<file path="config.mk">
export PLATFORM = asap7
export DESIGN_NAME = vlc_bit_packer
export DESIGN_NICKNAME = d
export VERILOG_FILES = /design/src/rtl/vlc_bit_packer.sv
export SDC_FILE = /design/constraint.sdc
export NUM_CORES = 1
export LEC_CHECK = 0
export BUFFER_PORTS_ARGS = -buffer_cell BUFx2_ASAP7_75t_R
export CORE_UTILIZATION = 30
export CORNER = BC
export CTS_CLUSTER_SIZE = 8
export DETAILED_ROUTE_END_ITERATION = 6
export PLACE_DENSITY = 0.48
export SLEW_MARGIN = 20
export SYNTH_ARGS = -nofsm -noshare
export SYNTH_HDL_FRONTEND = slang
export SYNTH_SLANG_ARGS = --single-unit
</file>
<file path="constraint.sdc">
# times in ps, capacitances in fF
create_clock -name clk -period 490 [get_ports clk]
set_clock_uncertainty 15 [all_clocks]
set_input_delay 49 -clock clk [delete_from_list [all_inputs] [get_ports clk]]
set_output_delay 49 -clock clk [all_outputs]
set_load 5 [all_outputs]
</file>
<file path="src/rtl/vlc_bit_packer.sv">
// Packs right-aligned variable-length codewords MSB-first into 32-bit words,
// with a flush sequence that drains full words and a zero-padded tail word.
module vlc_bit_packer (
  input  logic        clk,
  input  logic        reset_n,
  input  logic        in_valid,
  output logic        in_ready,
  input  logic [31:0] in_code,
  input  logic [5:0]  in_len,
  input  logic        flush,
  output logic        out_valid,
  input  logic        out_ready,
  output logic [31:0] out_word,
  output logic        out_last,
  output logic        flush_done,
  output logic [15:0] word_count
);

  typedef enum logic [1:0] {PACK, DRAIN, DONE} state_t;

  state_t      state, state_next;
  logic [63:0] acc, acc_next, acc_base;
  logic [6:0]  fill, fill_next, fill_base, shamt;
  logic [5:0]  len_eff;
  logic [31:0] code_masked;
  logic        in_fire, out_fire;

  assign in_ready   = (state == PACK) && (fill <= 7'd32);
  assign out_valid  = (fill >= 7'd32) || ((state == DRAIN) && (fill != 7'd0));
  assign out_word   = acc[63:32];
  assign out_last   = (state == DRAIN) && (fill != 7'd0) && (fill <= 7'd32);
  assign flush_done = (state == DONE);
  assign in_fire    = in_valid && in_ready;
  assign out_fire   = out_valid && out_ready;

  always_comb begin
    len_eff     = (in_len > 6'd32) ? 6'd32 : in_len;
    code_masked = '0;
    if (len_eff != 6'd0)
      code_masked = in_code & (32'hFFFF_FFFF >> (6'd32 - len_eff));
  end

  // Accumulator is MSB-aligned: the pop is applied first, then the new
  // codeword is placed directly below the surviving bits.
  always_comb begin
    state_next = state;
    acc_base   = acc;
    fill_base  = fill;
    if (out_fire) begin
      acc_base  = acc << 32;
      fill_base = (fill >= 7'd32) ? (fill - 7'd32) : '0;
    end
    shamt     = 7'd64 - fill_base - {1'b0, len_eff};
    acc_next  = acc_base;
    fill_next = fill_base;
    if (in_fire) begin
      acc_next  = acc_base | ({32'h0, code_masked} << shamt);
      fill_next = fill_base + {1'b0, len_eff};
    end
    case (state)
      PACK:    if (flush) state_next = DRAIN;
      DRAIN:   if ((fill == 7'd0) || (out_fire && out_last)) state_next = DONE;
      DONE: begin
        state_next = PACK;
        acc_next   = '0;
        fill_next  = '0;
      end
      default: state_next = PACK;
    endcase
  end

  always_ff @(posedge clk or negedge reset_n) begin
    if (!reset_n) begin
      state      <= PACK;
      acc        <= '0;
      fill       <= '0;
      word_count <= '0;
    end else begin
      state <= state_next;
      acc   <= acc_next;
      fill  <= fill_next;
      if (out_fire) word_count <= word_count + 16'd1;
    end
  end

endmodule
</file>
==> results of run 1 <==
-- flip-flops by register name, summed over array words and instances, names as in the netlist --
signal,cells
state,2
word_count,16
acc,64
fill,7
-- metal layers --
layer  GRT usage (%)  up-vias  part of all wire (%)
M7                 0        -                     0
M6                 0        0                     0
M5              1.45        0                   1.5
M4              1.94       48                   7.8
M3              15.5      611                    45
M2              22.2     6174                    45
M1                 -     3998                     -
-- logic make-up (layout without fill, tap and decap cells) --
family | after synthesis | after routing | share of synthesized area (%)
other | 1 | 89 | 0.0334
adder cells (fa/ha/maj) | 10 | 10 | 1.17
flip-flops | 89 | 89 | 25.8
AO/OA/AOI/OAI | 347 | 347 | 31.2
AND/OR/NAND/NOR | 396 | 396 | 27.3
buffers and inverters | 217 | 237 | 10.2
XOR/XNOR | 36 | 36 | 4.42
-- final timing paths --
check / to / slack, ps / depth (start not counted) / start
max in group asynchronous: acc[30] / 385 / 3 / reset_n
min reg2reg: acc[31] / 34 / 2 / acc[31]
max reg2reg: acc[49] / 44 / 14 / fill[6]
min: word_count[8] / 2 / 3 / reset_n
max: acc[49] / 44 / 14 / fill[6]
min in group clk: state[0] / 4 / 3 / flush
-- through the flow --
stage               cell area [sq um]  utilization, %  std cells  hold slack, ps
floorplan                         135               -       1184            17.1
global placement                  140            32.3       1341            32.5
detailed placement                140            32.3       1341            33.5
CTS                               142            32.7       1358          0.0451
global route                      142            32.7       1358           0.142
finish                            142            32.7       1358            1.87
-- worst max-delay path: stages (launching register included) --
cell	delay (ps)
DFFASRHQNx1	53
NAND3x2	24
OA31x2	30
INVx4	10
XNOR2x1	27
AND2x2	25
FAx1	25
XNOR2x2	31
XNOR2x2	22
XNOR2x2	46
BUFx3	32
AND3x1	16
AO222x2	30
AO32x1	23
OA21x2	17
-- layout make-up --
cell class / instances / area (sq um)
Clock inverter: 4 / 0.394
Tie cell: 89 / 3.89
Multi-Input combinational cell: 789 / 83.9
Sequential cell: 89 / 33.7
Tap cell: 154 / 4.49
Clock buffer: 12 / 1.40
Inverter: 103 / 4.59
Fill cell: 2168 / 292
Timing Repair Buffer: 118 / 9.23
-- Yosys cell counts, types with 4 or more instances --
cell type    number
AND2x2          114
BUFx2           105
AO21x1          101
INVx1           100
DFFASRHQNx1      89
OR3x1            76
AND3x1           75
OA21x2           72
OA211x2          41
NAND2x1          39
AO32x1           37
XNOR2x2          32
OR2x2            29
OA31x2           24
AND4x1           20
AO221x1          20
OR4x1            18
NOR2x1           17
AO22x1           13
OAI21x1          13
AOI21x1           9
MAJx2             7
BUFx3             4
BUFx6f            4
-- timing repair --
item | CTS | global route
endpoints found under the setup margin | 0 | 0
hold buffers | 1 | 0
hold endpoints to repair | 11 | 0
==> run metrics, run 1 <==
Hold WC Path Type in -> async; Post-Syn Area 131 sq um; TritonCTS clock tree done; commonest non-fill, non-tap cell in the layout AND2x2; Critical Path RT 522 ps; worst slew pin tran 218 ps; synth warn 1; syn avg cell area 0.120 sq um; Initial DRC Count 287; Final HPWL DP 2830 um; die width 22.9 um; CTS Buf Count 9; Setup Buffers After CTS 0; Area contributors post-synth DFFASRHQNx1, AND2x2, AO21x1; Distinct cells, synth 46; run status finished, final reports clean; Placer Congestion 0.587; Total Routing Usage GR 8.40%; Die Y 22.9 um; WL M3 1700 um; commonest cells after routing, fill and taps aside AND2x2, AO21x1, INVx1; Final period util 91.1%; crit end category flip-flop; pin count of the biggest net entering global routing 90; Finish-stage setup viols 0; share of cells above drive strength 1 39.0%; final WL 3750 um; Clock Latency Late Sink 53 ps; wire length on M2 1700 um; DR vias 10,800; Slew Limit Fails 0; Port Buf Inserts 94; post-synth top area cell DFFASRHQNx1; crit path time final 446 ps; Area growth, synth to finish 8.14%; row cnt 77; Initial Utilization 30.2%; Vias per Instance 7.98; post-synth top area share 25.8%; number of synthesized register bits 89; CTS-repair resized insts 0; die area 524 sq um; # IOs 95; clk sink count 89; wire per inst 2.76 um; sequential-to-total area share from yosys stat 25.8%; Worst EP arrival 478 ps; max frequency 2240 MHz; worst-path maximum fanout 26; number of antenna repair diodes 0; crit path kind reg -> reg; Max clock buf depth 2; Place WS 41.6 ps; vias in the first global route 9,244; Detail Route Antenna Nets 0; Synth Flop Type DFFASRHQNx1; first-pass GRT wire length 5560 um; Async S/R FF share, synth 100%; DRC viols 0; final worst slack 43.8 ps; RSZ-0062 raised after global routing false; M4 wire len 293 um; crit start category flip-flop; Sum Neg Setup Slack 0 ps; # Max-Cap Violations 0; Syn Inst Count 1,096; Final Hold Fails 0; max_slew headroom 31.9%; core area 433 sq um; final global-route overflow total 0; H-tree Lvls 3; Total Nets Final 1,245; CTS clk-pin slew, worst paths 22 ps; clk root buf BUFx4; drt pass-1 iters 4
Power of run 1 is not shown: default switching activity piles up to over one toggle a cycle in this logic, so the estimate is an artifact.
==> run 2: changes to the inputs <==
--- a/config.mk
+++ b/config.mk
@@ -10,6 +10,7 @@
 export CORNER = BC
 export CTS_CLUSTER_SIZE = 8
 export DETAILED_ROUTE_END_ITERATION = 6
+export MAX_ROUTING_LAYER = M5
 export PLACE_DENSITY = 0.48
 export SLEW_MARGIN = 20
 export SYNTH_ARGS = -nofsm -noshare
==> run 2 against run 1 <==
Compared with the run above: via count decreased by 0.69%; first-iteration DRC count decreased by 3.8%; final area increased by 0.56%; register-to-register slack got worse by 3 ps; critical path type unchanged; final cell count increased by 0.29%; critical path depth increased by 1; largest cell class unchanged; count of clock-buffer cells in the layout decreased by 1; highest routed layer unchanged; global-route usage increased by 2.6 points; critical endpoint is now acc[19]; non-clock buffer count increased by 5; worst setup slack got worse by 3.0 ps; die area unchanged.
==> run metrics, run 2 (synthesized netlist as in run 1, its figures left out) <==
share of cells above drive strength 1 39.2% (+0.20 points); wire per inst 2.78 um (+0.80%); Finished Layout Cells 1,362 (+0.29%); commonest cells after routing, fill and taps aside AND2x2, AO21x1, INVx1; reg-to-reg slack, setup 41 ps (-3 ps); Worst R2R Path Depth 15 (+1); Total Nets Final 1,250 (+0.40%); crit end category flip-flop; Setup Buffers After CTS 0 (unchanged); max reg flops 64 (unchanged); final worst slack 40.8 ps (-2.99 ps); worst slew pin tran 174 ps (-44.2 ps); Finish-stage setup viols 0 (unchanged); biggest regs acc: 64 flops, word_count: 16 flops, fill: 7 flops; Slew Limit Fails 0 (unchanged); crit start category flip-flop; Final period util 91.7% (+0.61 points); DR vias 10,800 (-0.69%); Port Buf Inserts 94 (unchanged); Place WS 43.8 ps (+2.18 ps); Final Hold Fails 0 (unchanged); clk sink count 89 (unchanged); Clock Latency Late Sink 53 ps (about the same); max frequency 2230 MHz (-0.67%); clk root buf BUFx4; Total Routing Usage GR 11.0% (+2.6 points); worst reg2reg path startpoint fill[5]; core area 433 sq um (unchanged); Sum Neg Setup Slack 0 ps (unchanged); Critical Path RT 514 ps (-8 ps); Final HPWL DP 2860 um (+1.1%); Hold WC Path Type in -> async; Die Y 22.9 um (unchanged); Initial DRC Count 276 (-3.8%); r2r endpoint acc[19]; drt pass-1 iters 4 (unchanged); number of antenna repair diodes 0 (unchanged); Post-CTS Hold Fix Bufs 1 (unchanged); DRC viols 0 (unchanged); H-tree Lvls 3 (unchanged); worst-path maximum fanout 28 (+7.7%); CTS-repair resized insts 0 (unchanged); first-pass GRT wire length 5580 um (+0.34%); commonest non-fill, non-tap cell in the layout AND2x2; # IOs 95 (unchanged); Placer Congestion 0.641 (+9.1%); CTS Buf Count 9 (unchanged); Vias per Instance 7.90 (-0.98%); max_slew headroom 45.7% (+14 points); crit path kind reg -> reg; CTS clk-pin slew, worst paths 23 ps (about the same); die area 524 sq um (unchanged); # Max-Cap Violations 0 (unchanged); vias in the first global route 9,231 (-0.14%); final global-route overflow total 0 (unchanged); Initial Utilization 30.2% (unchanged); final WL 3790 um (+1.1%); run status finished, final reports clean; Cells after DPL 1,342 (+0.075%); Worst EP arrival 473 ps (-5 ps); pin count of the biggest net entering global routing 68 (-24%); Area growth, synth to finish 8.74%; Most flops, register acc; RSZ-0062 raised after global routing false; crit path time final 449 ps (+2.99 ps); Detail Route Antenna Nets 0 (unchanged); Layout Utilization 32.9% (+0.18 points); row cnt 77 (unchanged); TritonCTS clock tree done; Max clock buf depth 2 (unchanged); die width 22.9 um (unchanged)
[run 2: cell types whose count changed in the layout (fill, tap and decap cells not counted), sizes merged]
cell	change
BUF	+4
[run 2: cell type report]
type,count,area (sq um)
multi-input cells,789,83.9
tie cells,89,3.89
inverters,103,4.59
clock buffers,11,1.39
flip-flops and latches,89,33.7
clock inverters,4,0.379
repair buffers,123,10.0
well taps,154,4.49
fillers,2186,291
[run 2: stage by stage]
stage | cell area (sq um) | hold slack (ps)
finish | 142 | 4.39
global route | 142 | 0.935
CTS | 142 | 11.0
detailed placement | 140 | 32.5
global placement | 140 | 32.6
floorplan | 135 | 17.1
[run 2: worst max path at each step]
stage | start | to | cells after the start
floorplan | out_ready | acc[34] | 16
global placement | out_ready | acc[19] | 15
detailed placement | in_len[5] | acc[19] | 16
CTS | fill[5] | acc[19] | 15
global route | fill[5] | acc[19] | 15
finish | fill[5] | acc[19] | 15
[run 2: critical path, cell delays in order, from the launching register on]
cell and delay [ps]:
DFFASRHQNx1 54, BUFx3 24, AND3x1 28, AO31x2 26
AND2x2 22, AND2x2 17, FAx1 21, XNOR2x2 26
XNOR2x2 27, XNOR2x2 46, BUFx3 28, AND2x2 24
AND3x1 19, AO221x1 18, AO22x1 18, AND2x2 15
[run 2: routing by layer]
metal / global-route usage (%) / wire length [um] / up-vias
M7: - / 0 / -
M6: - / 0 / 0
M5: 1.27 / 48 / 0
M4: 1.60 / 250 / 50
M3: 15.7 / 1720 / 585
M2: 22.8 / 1770 / 6115
M1: - / - / 4006
Power of run 2 is left out for the same reason.
==> run 3: changes to the inputs <==
--- a/config.mk
+++ b/config.mk
@@ -12,6 +12,7 @@
 export DETAILED_ROUTE_END_ITERATION = 6
 export MAX_ROUTING_LAYER = M5
 export PLACE_DENSITY = 0.48
+export REMOVE_ABC_BUFFERS = 1
 export SLEW_MARGIN = 20
 export SYNTH_ARGS = -nofsm -noshare
 export SYNTH_HDL_FRONTEND = slang
==> run 3 against run 2 <==
Compared with the run above: worst setup slack got worse by 1.7 ps; non-clock buffer count decreased by 7; critical path depth decreased by 2; core utilization decreased by 0.13 points; final cell count decreased by 0.44%; first-iteration DRC count increased by 11%; global-route usage decreased by 0.22 points; final area decreased by 0.40%; largest cell class unchanged.
==> run metrics, run 3 (synthesized netlist as in run 1, its figures left out) <==
die area 524 sq um (unchanged); max_slew headroom 60.8% (+15 points); worst-path maximum fanout 18 (-36%); row cnt 77 (unchanged); Total Routing Usage GR 10.8% (-0.22 points); critical path startpoint state[0]; crit end category flip-flop; share of cells above drive strength 1 38.9% (-0.30 points); Final HPWL DP 2780 um (-2.8%); Worst Path Buf+Inv 1 (-1); wire per inst 2.75 um (-1.1%); Clock Latency Late Sink 53 ps (about the same); final WL 3730 um (-1.5%); worst reg2reg path startpoint state[0]; CTS Buf Count 9 (unchanged); Most flops, register acc; run status finished, final reports clean; commonest non-fill, non-tap cell in the layout AND2x2; TritonCTS clock tree done; Vias per Instance 7.86 (-0.44%); core area 433 sq um (unchanged); max frequency 2220 MHz (-0.39%); r2r endpoint acc[39]; Max clock buf depth 2 (unchanged); Setup Buffers After CTS 0 (unchanged); Initial DRC Count 307 (+11%); worst slew pin tran 126 ps (-48.0 ps); # IOs 95 (unchanged); H-tree Lvls 3 (unchanged); commonest cells after routing, fill and taps aside AND2x2, AO21x1, INVx1; die width 22.9 um (unchanged); CTS-repair resized insts 0 (unchanged); Total Nets Final 1,243 (-0.56%); first-pass GRT wire length 5520 um (-1.2%); Finish-stage setup viols 0 (unchanged); Worst path top cell family by delay simple AND/OR/NAND/NOR gates; Detail Route Antenna Nets 0 (unchanged); number of antenna repair diodes 0 (unchanged); worst-path cell chain INVx1 > AO31x2 > AND2x2 > AND2x2 > FAx1 > OR3x1 > NAND2x1 > AOI22x1 > XNOR2x2 > NOR2x1 > OA211x2 > AO221x1 > AO21x1; Place WS 37.9 ps (-5.88 ps); Slew Limit Fails 0 (unchanged); Port Buf Inserts 94 (unchanged); Levels on crit path 13 (-2); DRC viols 0 (unchanged); RSZ-0062 raised after global routing false; clk sink count 89 (unchanged); Area growth, synth to finish 8.30%; drt pass-1 iters 4 (unchanged); Worst EP arrival 483 ps (+10 ps); reg-to-reg slack, setup 39 ps (-2 ps); crit path kind reg -> reg; Worst R2R Path Depth 13 (-2); Placer Congestion 0.650 (+1.5%); most frequent CP cell AND2x2; Final period util 92.0% (+0.35 points); biggest regs acc: 64 flops, word_count: 16 flops, fill: 7 flops; Critical Path RT 522 ps (+8 ps); Final Hold Fails 0 (unchanged); CTS clk-pin slew, worst paths 23 ps (about the same); clk root buf BUFx4; Fill cells 2,195 (+0.41%); final worst slack 39.1 ps (-1.74 ps); max reg flops 64 (unchanged); DR vias 10,700 (-0.88%); Hold WC Path Type in -> async; slowest stage cell, crit path DFFASRHQNx1; end point of the critical path acc[39]; vias in the first global route 9,179 (-0.56%); crit start category flip-flop; # Max-Cap Violations 0 (unchanged); final global-route overflow total 0 (unchanged); Initial Utilization 30.2% (unchanged); crit path time final 451 ps (+1.74 ps); pin count of the biggest net entering global routing 90 (+32%); Die Y 22.9 um (unchanged); crit-path max cell delay 68 ps (+14 ps)
[run 3: changes by cell type in the layout (fill, tap and decap cells not counted), sizes merged]
cell     delta
BUF         -8
CKINVDC     +2
[run 3: tightest hold or removal path, delay by kind of cell]
| family | cells | cell delay (ps) |
|---|---|---|
| buf+inv | 3 | 39 |
[run 3: layer usage]
metal / global-route usage [%] / share of wire (%) / wire (um)
M3: 15.3 / 46 / 1700
M2: 22.4 / 46 / 1720
M6: - / 0 / 0
M5: 1.23 / 1.3 / 49
M4: 1.73 / 6.8 / 253
M7: - / 0 / 0
[run 3: final cells by class]
cell class	count	area, sq um	share of cell area [%]
clock buffers	10	1.09	0.771
inverters	103	4.59	3.24
repair buffers	116	9.16	6.45
clock inverters	6	0.991	0.699
flip-flops and latches	89	33.7	23.8
tie cells	89	3.89	2.74
well taps	154	4.49	3.17
multi-input cells	789	83.9	59.2
[run 3: timing repair]
action | 4_1_cts | 5_1_grt
endpoints found under the setup margin | 0 | 0
hold buffers | 1 | 1
hold endpoints to repair | 1 | 28
[run 3: worst min-delay path by stage]
stage,depth (start not counted),slack (ps),end
6_report,3,3,acc[41]
5_1_grt,3,2,acc[41]
4_1_cts,2,4,acc[41]
3_5_place_dp,2,33,acc[27]
3_3_place_gp,2,33,acc[27]
2_1_floorplan,0,17,acc[0]
[run 3: through the flow]
stage	hold WS, ps	utilization (%)	setup TNS, ps	std cells	instance area, sq um
2_1_floorplan	17.1	-	-27925	1070	126
3_3_place_gp	32.5	32.2	0	1337	139
3_5_place_dp	32.6	32.2	0	1337	139
4_1_cts	3.69	32.6	0	1354	141
5_1_grt	2.02	32.7	0	1356	142
6_report	2.76	32.7	0	1356	142
Power of run 3 is left out for the same reason.
